$ cat config.mk
export PLATFORM = ihp-sg13g2
export DESIGN_NAME = output_accum
export DESIGN_NICKNAME = d
export VERILOG_FILES = /design/src/rtl/output_accum.sv
export SDC_FILE = /design/constraint.sdc
export NUM_CORES = 1
export LEC_CHECK = 0
export BUFFER_PORTS_ARGS = -buffer_cell sg13g2_buf_2
export CORE_MARGIN = 18
export CORE_UTILIZATION = 48
export CTS_BUF_LIST = sg13g2_buf_8
export DETAILED_ROUTE_END_ITERATION = 12
export GPL_ROUTABILITY_DRIVEN = 0
export PLACE_DENSITY = 0.69
export SYNTH_ARGS = -nofsm -noshare
export SYNTH_HDL_FRONTEND = slang
export SYNTH_SLANG_ARGS = --single-unit
$ cat constraint.sdc
create_clock -name clk -period 2.32 [get_ports clk]
set_input_delay 0.116 -clock clk [delete_from_list [all_inputs] [get_ports clk]]
set_output_delay 0.116 -clock clk [all_outputs]
set_load 0.01 [all_outputs]
$ cat src/rtl/output_accum.sv
// Output accumulator: gathers signed products into 16 per-coordinate
// accumulators over a frame, then drains all 16 sums in coordinate order.
module output_accum #(
  parameter int PROD_W = 16,
  parameter int ACC_W  = 21
) (
  input  logic                     clk,
  input  logic                     rst_n,
  input  logic                     start,
  input  logic [4:0]               num_pairs,
  input  logic                     in_valid,
  output logic                     in_ready,
  input  logic [3:0]               in_cord,
  input  logic                     in_cord_ok,
  input  logic signed [PROD_W-1:0] in_prod,
  output logic                     out_valid,
  input  logic                     out_ready,
  output logic [3:0]               out_addr,
  output logic signed [ACC_W-1:0]  out_data,
  output logic                     out_last,
  output logic                     busy
);

  typedef enum logic [1:0] {
    IDLE  = 2'd0,
    ACCUM = 2'd1,
    DRAIN = 2'd2
  } state_t;

  state_t                  state;
  logic [4:0]              remaining;
  logic signed [ACC_W-1:0] acc [16];
  logic signed [ACC_W-1:0] prod_ext;

  // Sign-extend the incoming product to accumulator width.
  always_comb begin
    prod_ext = {{(ACC_W-PROD_W){in_prod[PROD_W-1]}}, in_prod};
  end

  // Drain word is a direct read of the accumulator at the current address,
  // so it stays stable for as long as the address is held.
  always_comb begin
    out_data = acc[out_addr];
  end

  // Frame control FSM; handshake flags are registered alongside the state.
  always_ff @(posedge clk) begin
    if (!rst_n) begin
      state     <= IDLE;
      remaining <= 5'd0;
      out_addr  <= 4'd0;
      in_ready  <= 1'b0;
      out_valid <= 1'b0;
      out_last  <= 1'b0;
      busy      <= 1'b0;
      for (int i = 0; i < 16; i++) begin
        acc[i] <= '0;
      end
    end else begin
      case (state)
        IDLE: begin
          if (start) begin
            for (int i = 0; i < 16; i++) begin
              acc[i] <= '0;
            end
            out_addr <= 4'd0;
            out_last <= 1'b0;
            busy     <= 1'b1;
            if (num_pairs != 5'd0) begin
              remaining <= num_pairs;
              in_ready  <= 1'b1;
              state     <= ACCUM;
            end else begin
              remaining <= 5'd0;
              out_valid <= 1'b1;
              state     <= DRAIN;
            end
          end
        end

        ACCUM: begin
          if (in_valid) begin
            if (in_cord_ok) begin
              acc[in_cord] <= acc[in_cord] + prod_ext;
            end
            remaining <= remaining - 5'd1;
            if (remaining == 5'd1) begin
              in_ready  <= 1'b0;
              out_valid <= 1'b1;
              out_last  <= 1'b0;
              state     <= DRAIN;
            end
          end
        end

        DRAIN: begin
          if (out_ready) begin
            if (out_addr == 4'd15) begin
              out_addr  <= 4'd0;
              out_valid <= 1'b0;
              out_last  <= 1'b0;
              busy      <= 1'b0;
              state     <= IDLE;
            end else begin
              out_addr <= out_addr + 4'd1;
              out_last <= (out_addr == 4'd14);
            end
          end
        end

        default: begin
          state     <= IDLE;
          in_ready  <= 1'b0;
          out_valid <= 1'b0;
          out_last  <= 1'b0;
          busy      <= 1'b0;
        end
      endcase
    end
  end

endmodule

==> results of run 1 <==
==> stage by stage <==
stage / setup TNS [ns] / hold slack [ns] / cell area, um^2
global placement: -60.52 / 0.287 / 42500
finish: -5.45 / 0.0529 / 44500
global route: -34.79 / 0.00509 / 44500
CTS: -1.69 / 0.0172 / 44100
floorplan: 0 / 0.266 / 40300
detailed placement: -66.23 / 0.293 / 42500
==> timing repair <==
| action | in CTS | in global routing |
|---|---|---|
| gates resized for setup | 28 | 43 |
| hold buffers | 1 | 0 |
| setup endpoints to repair | 153 | 217 |
| setup buffers | 13 | 12 |
| pin swaps | 37 | 68 |
| hold endpoints to repair | 1 | 0 |
==> metal layers <==
| metal | share of wire | routed length [um] | track usage | vias to the layer above |
|---|---|---|---|---|
| Metal1 | - | - | - | 8535 |
| Metal2 | 0.52 | 44600 | 0.272 | 8049 |
| Metal3 | 0.44 | 37400 | 0.174 | 523 |
| Metal4 | 0.040 | 3380 | 0.00337 | 2 |
| Metal5 | 0.00012 | 10 | 0 | - |
==> final cells by class <==
cell class / count / area share
timing repair buffer: 558 / 0.126
clock buffer: 57 / 0.0302
sequential: 355 / 0.391
inverter: 37 / 0.00456
clock inverter: 1 / 0.000244
tie: 355 / 0.0578
multi-input combinational: 1228 / 0.390
==> how the worst max path moves through the flow <==
stage	cells after the start	slack, ns	to	startpoint
6_report	18	-0.10	acc[4][17]	acc[4][0]
5_1_grt	19	-0.28	acc[13][17]	acc[5][0]
4_1_cts	18	-0.05	acc[2][17]	acc[13][0]
3_5_place_dp	18	-0.53	acc[0][16]	in_cord[0]
3_3_place_gp	17	-0.48	acc[0][17]	in_cord[0]
2_1_floorplan	18	0.05	acc[11][17]	in_cord[0]
==> cell families (layout without fill, tap and decap cells) <==
family,after synthesis,after routing,share of synthesized area
and+or+nand+nor,528,528,0.127
xor gates and xnor gates,35,35,0.0135
muxes,218,218,0.210
DFF,355,355,0.461
AOI/OAI and AO/OA,447,447,0.110
other,1,355,0.000193
buffers and inverters,297,653,0.0785
==> report_power, final <==
part	total [mW]	switching (mW)	internal (mW)
registers	8.33	0.0187	8.32
logic	1.06	0.532	0.525
clock network	3.38	1.56	1.81
==> placed cells by master (no fill, tap or decap), types with 4 or more instances in the layout <==
master and instances:
nand3_1 317, nand2_1 48, buf_4 25, nor2b_2 4, a21oi_1 34, nor2_2 4, buf_16 7, buf_1 341
a22oi_1 32, or2_1 9, o21ai_1 369, inv_1 36, nand4_1 7, buf_2 130, a21oi_2 6, and3_1 17
mux2_1 18, nor2b_1 10, mux4_1 198, and2_1 30, buf_8 111, dfrbpq_1 351, dfrbpq_2 4, a221oi_1 4
nor2_1 51, tiehi 355, nor3_1 13, xnor2_1 28, xor2_1 7
==> worst reg2reg max path, stage delays in order, from the launching register on <==
cell      delay [ns]
dfrbpq_1        0.19
mux4_1          0.18
nor2b_2         0.04
nor3_2          0.11
o21ai_1         0.09
buf_2           0.11
o21ai_1         0.11
nand3_1         0.13
a21oi_2         0.12
buf_8           0.10
buf_8           0.07
a21oi_2         0.09
o21ai_1         0.18
buf_8           0.13
and2_2          0.12
nand3b_1        0.09
mux2_2          0.24
buf_1           0.09
o21ai_1         0.09
==> registers in the layout, summed over array words and instances (netlist names), named ones only <==
signal	flops
acc	336
busy	1
in_ready	1
out_addr	4
out_last	1
out_valid	1
remaining	5
state	2
==> flow_summary.json, run 1 <==
{
  "path_clk_slew_ns": 0.04,
  "overflow": 0,
  "synth_cells": 1881,
  "layout.area.seq_um2": 17400,
  "hp-start": "num_pairs[0]",
  "first_iter_violations": 1131,
  "worstPathMaxFanout": 7,
  "rsz0062_at_grt": "true",
  "dp_hpwl_mm": 66.2,
  "mappedNetlistArea_um2": 37700,
  "viasPerCell": 6.60,
  "antennaDiodeCount": 0,
  "clock_path_buffers": 3,
  "crit_chain": "mux4_1, nor2b_2, nor3_2, o21ai_1, buf_2, o21ai_1, nand3_1, a21oi_2, buf_8, buf_8, a21oi_2, o21ai_1, buf_8, and2_2, nand3b_1, mux2_2, buf_1, o21ai_1",
  "nFillCells": 3965,
  "timing.rr.start": "acc[4][0]",
  "drv_fanout": 0,
  "taps": 0,
  "max_cap_viol_count": 0,
  "leakage_nw": 2300,
  "wire_per_inst_um": 33.0,
  "grt_max_degree": 9,
  "numCtsBuffers": 54,
  "power_mw": 12.8,
  "holdPathStages": 3,
  "cpPeakStageDelay_ns": 0.24,
  "fp.coreArea_um2": 77200,
  "drc_errors": 0,
  "synth.most_common_cell": "o21ai_1",
  "fp-row-count": 73,
  "crit_top_cell": "o21ai_1",
  "path_buf_inv": 5,
  "crit_type": "reg2reg",
  "synth_commonest_cells": "o21ai_1, dfrbpq_1, nand3_1",
  "grt_pass1_wl_mm": 128,
  "irDropWorstVdd_mv": 5.16,
  "die_area_um2": 100000,
  "die_w_um": 316,
  "slowest_stage": "mux2_2",
  "worst_pin_slew_ns": 0.534,
  "dr.pass1.iters": 5,
  "ff2ff_path_depth": 18,
  "multi_input_area_um2": 17400,
  "nNetsFinal": 2620,
  "synthTopCellsByArea": "dfrbpq_1, mux4_1, o21ai_1, nand3_1, buf_1",
  "violations": "negative setup slack",
  "rrSetupSlack_ns": -0.10,
  "hold_path_class": "in2reg",
  "synth_cell_types": 40,
  "fmax_mhz": 413,
  "grt_pass1_vias": 17200,
  "clockRootBuffer": "buf_8",
  "die_h_um": 316,
  "area_growth_pct": 18.2,
  "wl_mm": 85.4,
  "groute.usage.overall": 0.110,
  "antenna_found_initial": 0,
  "post-route-util": 0.577,
  "period_minus_slack_ns": 2.42,
  "synth_top_flop_cell": "dfrbpq_1",
  "final-max-slew-violation-count": 0,
  "timing.final.ws_setup_ns": -0.103,
  "hold_viol": 0,
  "path_delay_family": "compound AO/OA/AOI/OAI gates",
  "io_buffers": 59,
  "final_antenna_net_count": 0,
  "slew_headroom": 0.787,
  "htree_levels": 3,
  "r2r-end": "acc[4][17]",
  "clk_latency_ns": 0.31,
  "start_util": 0.488,
  "dpl.cell_count": 2509,
  "stdcell_count": 2591,
  "clock_skew_ns": 0.0127,
  "io_pins": 60,
  "power_density_nw_per_um2": 287,
  "synth_top_area_frac": 0.461,
  "cts_tree": "done",
  "drive_gt1_frac": 0.117,
  "place_ws_ns": -0.532,
  "yosys.area.top_type": "dfrbpq_1",
  "holdPathEnd": "remaining[0]",
  "clkSinkCount": 355,
  "vias": 17100,
  "period_share": 1.04,
  "required_ns": 2.47,
  "yosys_warnings": 1,
  "worstPathArrival_ns": 2.57,
  "setup_violations": 113,
  "outcome": "finished, violations left",
  "cp-start-kind": "register",
  "crit_path_end_kind": "register",
  "seq_area_frac_synth": 0.461,
  "syn_area_per_cell_um2": 20.0,
  "ys_ff_latch": 355
}
No activity file was read; power rests on OpenSTA's default activity.
==> run 2, diff against run 1 <==
--- a/config.mk
+++ b/config.mk
@@ -5,6 +5,7 @@
 export SDC_FILE = /design/constraint.sdc
 export NUM_CORES = 1
 export LEC_CHECK = 0
+export ABC_AREA = 1
 export BUFFER_PORTS_ARGS = -buffer_cell sg13g2_buf_2
 export CORE_MARGIN = 18
 export CORE_UTILIZATION = 48
==> flow_summary.json, run 2 <==
{
  "outcome": "finished, violations left",
  "violations": "negative setup slack",
  "hold_viol": 0,
  "grt_pass1_wl_mm": 153,
  "synthSimpleGateAreaFrac": 0.229,
  "detail_route.wirelength.metal2_mm": 47.8,
  "clock_path_buffers": 3,
  "layout_common_cells": "nand2_1, o21ai_1, buf_1, tiehi, dfrbpq_1",
  "pwr-share-comb": 0.091,
  "synthXorXnorAreaFrac": 0.00927,
  "synth.most_common_cell": "nand2_1",
  "final-max-slew-violation-count": 0,
  "largest_reg_flops": 336,
  "wl_mm": 104,
  "period_minus_slack_ns": 2.36,
  "io_pins": 60,
  "vias": 21500,
  "htree_levels": 3,
  "timing.final.ws_setup_ns": -0.0376,
  "grt_pass1_vias": 20100,
  "clkSinkCount": 355,
  "cp-start-kind": "register",
  "io_buffers": 59,
  "antenna_found_initial": 0,
  "area_growth_pct": 15.9,
  "drive_gt1_frac": 0.0960,
  "fp.coreArea_um2": 77100,
  "grt_max_degree": 9,
  "hold_path_class": "in2reg",
  "synth_compound_area_frac": 0.196,
  "leakage_nw": 2270,
  "power_density_nw_per_um2": 297,
  "holdPathStages": 3,
  "slowest_stage": "dfrbpq_2",
  "final_common_cell": "nand2_1",
  "required_ns": 2.52,
  "post-route-util": 0.565,
  "period_share": 1.02,
  "regMostFlops": "acc",
  "syn_area_per_cell_um2": 14.1,
  "numCtsBuffers": 54,
  "clk_latency_ns": 0.32,
  "crit_type": "reg2reg",
  "drc_errors": 0,
  "yosys.area.top_type": "dfrbpq_1",
  "die_area_um2": 99800,
  "clockRootBuffer": "buf_8",
  "first_iter_violations": 1996,
  "drv_fanout": 0,
  "slew_headroom": 0.690,
  "hold_slack_ns": 0.0402,
  "antennaDiodeCount": 0,
  "muxShareOfSynthArea": 0,
  "dp_hpwl_mm": 78.8,
  "top_regs": "acc x336, remaining x5, out_addr x4",
  "synth_commonest_cells": "nand2_1, o21ai_1, dfrbpq_1",
  "crit_top_cell": "nand2_2",
  "taps": 0,
  "synthTopCellsByArea": "dfrbpq_1, nand2_1, o21ai_1, nand3_1, a21oi_1",
  "wl_metal3_mm": 46.8,
  "groute.usage.overall": 0.135,
  "setup_violations": 48,
  "synth_comb_area_leader": "simple AND/OR/NAND/NOR gates",
  "cpPeakStageDelay_ns": 0.19,
  "fmax_mhz": 424,
  "switching_share": 0.190,
  "p_sw_mw": 2.46,
  "ff2ff_path_depth": 28,
  "path_clk_slew_ns": 0.04,
  "synth_top_area_frac": 0.463,
  "nNetsFinal": 3395,
  "seq_area_frac_synth": 0.463,
  "final_antenna_net_count": 0,
  "internal-power_mw": 10.5,
  "worst_pin_slew_ns": 0.777,
  "viasPerCell": 6.39,
  "cts_tree": "done",
  "start_util": 0.488,
  "wl_metal4_mm": 9.44,
  "synth_cell_types": 36,
  "worstPathArrival_ns": 2.56,
  "dr.pass1.iters": 5,
  "overflow": 0,
  "die_w_um": 316,
  "die_h_um": 316,
  "max_cap_viol_count": 0,
  "synth_cells": 2662,
  "ys_ff_latch": 355,
  "nFillCells": 4363,
  "synth_top_flop_cell": "dfrbpq_1",
  "crit_path_end_kind": "register",
  "yosys_warnings": 1,
  "irDropWorstVdd_mv": 6.07,
  "mappedNetlistArea_um2": 37600,
  "power_mw": 12.9,
  "worstPathMaxFanout": 8,
  "fp-row-count": 73,
  "rsz0062_at_grt": "true",
  "power_frac_seq": 0.647,
  "place_ws_ns": -0.333,
  "p_clk_frac": 0.263,
  "wire_per_inst_um": 31.0,
  "clock_skew_ns": 0.00915
}
==> run 2: cell count changes in the layout (fill, tap and decap cells not counted), sizes merged, moves of 62 or more <==
cell / before / now
nand2: 49 / 591
nand3: 317 / 241
nand2b: 3 / 65
inv: 38 / 211
a22oi: 32 / 162
mux4: 198 / 0
a21oi: 40 / 204
==> run 2: worst max-delay path: cells and delay by family (launching register included) <==
kind / cells / cell delay (ns)
buffers and inverters: 2 / 0.23
AOI/OAI and AO/OA: 1 / 0.10
and+or+nand+nor: 25 / 1.74
DFF: 1 / 0.19
==> run 2: routing by layer <==
| metal | share of wire | GRT usage | vias to the layer above |
|---|---|---|---|
| Metal5 | 0.0035 | 0.000173 | - |
| Metal4 | 0.090 | 0.0106 | 36 |
| Metal3 | 0.45 | 0.220 | 1381 |
| Metal2 | 0.46 | 0.317 | 9855 |
| Metal1 | - | - | 10200 |
==> run 2: cell type report <==
type | count | area [um^2] | area share
timing repair buffer | 537 | 4660 | 0.107
multi-input combinational | 1851 | 16400 | 0.376
sequential | 355 | 17400 | 0.400
clock buffer | 57 | 1340 | 0.0309
tie | 355 | 2580 | 0.0591
clock inverter | 1 | 10.9 | 0.000250
inverter | 210 | 1160 | 0.0267
==> run 2: cells by family after synthesis <==
logic type,count (synthesis)
buf+inv,455
other cells,1
simple gates,1052
flops,355
xor+xnor,24
compound gates,775
==> run 2: path summary, 6_finish.rpt <==
kind,from,endpoint,slack [ns]
setup / recovery,acc[3][1],acc[7][19],-0.04
hold / removal,num_pairs[0],remaining[0],0.04
setup reg to reg,acc[3][1],acc[7][19],-0.04
hold reg to reg,out_last,out_last,0.30
==> run 2: metrics by stage <==
stage          instances  cell area (um^2)  setup TNS, ns
4_1_cts             3356             43400         -0.171
3_3_place_gp        3291             41900         -16.44
6_report            3366             43600         -0.721
3_5_place_dp        3291             41900         -23.25
5_1_grt             3366             43600         -12.32
2_1_floorplan       3016             40200              0
==> run 2: power by group through the flow <==
| stage | Clock, mW | Sequential [mW] | Combinational (mW) |
|---|---|---|---|
| floorplan | 0 | 8.45 | 0.668 |
| global placement | 0 | 8.45 | 1.11 |
| global route | 3.62 | 8.37 | 1.27 |
| CTS | 3.40 | 8.37 | 1.13 |
| detailed placement | 0 | 8.45 | 1.13 |
| finish | 3.40 | 8.37 | 1.17 |
==> run 2: what timing repair did <==
action	CTS	global route
gates resized for setup	8	35
hold endpoints to repair	4	2
hold buffers	2	2
setup endpoints to repair	28	87
setup buffers	5	8
pin swaps	8	27
==> run 3, diff against run 2 <==
--- a/config.mk
+++ b/config.mk
@@ -12,6 +12,7 @@
 export CTS_BUF_LIST = sg13g2_buf_8
 export DETAILED_ROUTE_END_ITERATION = 12
 export GPL_ROUTABILITY_DRIVEN = 0
+export HOLD_SLACK_MARGIN = 0.15
 export PLACE_DENSITY = 0.69
 export SYNTH_ARGS = -nofsm -noshare
 export SYNTH_HDL_FRONTEND = slang
==> flow_summary.json, run 3 (synthesis results as in run 2) <==
{
  "outcome": "finished, violations left",
  "violations": "negative setup slack",
  "layout_common_cells": "nand2_1, o21ai_1, buf_1, tiehi, dfrbpq_1",
  "hold_viol": 0,
  "vias": 21500,
  "nNetsFinal": 3401,
  "area_growth_pct": 16.1,
  "final_antenna_net_count": 0,
  "period_share": 1.02,
  "groute.usage.overall": 0.135,
  "rsz0062_at_grt": "true",
  "start_util": 0.488,
  "clk_latency_ns": 0.32,
  "fmax_mhz": 423,
  "slowest_stage": "dfrbpq_2",
  "clkSinkCount": 355,
  "max_cap_viol_count": 0,
  "fin_area_um2": 43700,
  "grt_pass1_wl_mm": 153,
  "drive_gt1_frac": 0.0958,
  "finalSetupTns_ns": -0.749,
  "io_pins": 60,
  "wl_mm": 105,
  "nFillCells": 4357,
  "layout.area.seq_um2": 17400,
  "path_clk_slew_ns": 0.04,
  "setup_violations": 39,
  "worstPathMaxFanout": 8,
  "grt_pass1_vias": 20100,
  "cp-start-kind": "register",
  "worstPathArrival_ns": 2.54,
  "antenna_found_initial": 0,
  "slew_headroom": 0.694,
  "grt_util_metal4": 0.0106,
  "crit_path_end_kind": "register",
  "metal2_usage": 0.318,
  "clock_skew_ns": 0.0101,
  "dpl.cell_count": 3291,
  "final-max-slew-violation-count": 0,
  "largest_reg_flops": 336,
  "die_h_um": 316,
  "final_common_cell": "nand2_1",
  "cpPeakStageDelay_ns": 0.19,
  "fp-row-count": 73,
  "die_area_um2": 99800,
  "viasPerCell": 6.38,
  "dp_hpwl_mm": 78.8,
  "timing.final.ws_setup_ns": -0.0426,
  "power_density_nw_per_um2": 297,
  "grt_max_degree": 9,
  "power_mw": 13.0,
  "cts_tree": "done",
  "die_w_um": 316,
  "grt.busiest_layer": "Metal2",
  "dpl_cell_area_um2": 41900,
  "first_iter_violations": 1959,
  "fp.coreArea_um2": 77100,
  "clock_path_buffers": 3,
  "leakage_nw": 2260,
  "irDropWorstVdd_mv": 6.10,
  "numCtsBuffers": 54,
  "place_ws_ns": -0.333,
  "required_ns": 2.50,
  "crit_top_cell": "nand2_2",
  "drv_fanout": 0,
  "clockRootBuffer": "buf_8",
  "hold_path_class": "in2reg",
  "period_minus_slack_ns": 2.36,
  "regMostFlops": "acc",
  "use_metal3": 0.221,
  "io_buffers": 59,
  "htree_levels": 3,
  "dr.pass1.iters": 5,
  "crit_type": "reg2reg",
  "antennaDiodeCount": 0,
  "taps": 0,
  "overflow": 0,
  "stdcell_count": 3372,
  "drc_errors": 0,
  "multi_input_area_um2": 16400,
  "wire_per_inst_um": 31.0,
  "worst_pin_slew_ns": 0.767,
  "top_regs": "acc x336, remaining x5, out_addr x4"
}
[run 3: cell types whose count changed in the layout (fill, tap and decap cells not counted)]
cell and change:
dlygate4sd3_1 +6
[run 3: per-stage QoR]
step,hold slack (ns),utilization
floorplan,0.218,-
global placement,0.287,0.544
detailed placement,0.293,0.544
CTS,0.181,0.564
global route,0.183,0.566
finish,0.208,0.566
[run 3: worst paths after layout]
check                           depth (start not counted)    endpoint        start  slack [ns]
worst max-delay path                                   28  acc[5][17]    acc[7][1]       -0.04
worst min-delay path                                    5  acc[4][10]  in_prod[10]        0.21
worst max register to register                         28  acc[5][17]    acc[7][1]       -0.04
worst min register to register                          2    out_last     out_last        0.30
[run 3: cell type report]
type	count	area share
sequential	355	0.399
multi-input combinational	1851	0.375
timing repair buffer	543	0.109
tie	355	0.0590
clock buffer	57	0.0308
inverter	210	0.0267
clock inverter	1	0.000249
[run 3: repair_timing]
action,in CTS,in global routing
hold buffers,10,0
endpoints found under the setup margin,28,87
pin swaps,8,27
endpoints found under the hold margin,15,0
gates resized for setup,8,35
setup buffers,5,8
[run 3: layer usage]
metal | wire [um] | vias up
Metal2 | 47800 | 9841
Metal1 | - | 10200
Metal3 | 46700 | 1376
Metal4 | 9670 | 50
Metal5 | 480 | -
[run 3: report_power, final]
part | total (mW) | switching, mW | internal (mW)
registers | 8.37 | 0.0237 | 8.34
logic | 1.18 | 0.851 | 0.331
clock network | 3.40 | 1.59 | 1.81
[run 3: critical path, delay by kind of cell, from the launching register on]
| kind | cells | cell delay [ns] |
|---|---|---|
| compound gates | 2 | 0.24 |
| buf+inv | 4 | 0.38 |
| flops | 1 | 0.19 |
| simple gates | 21 | 1.34 |
| xor+xnor | 1 | 0.09 |
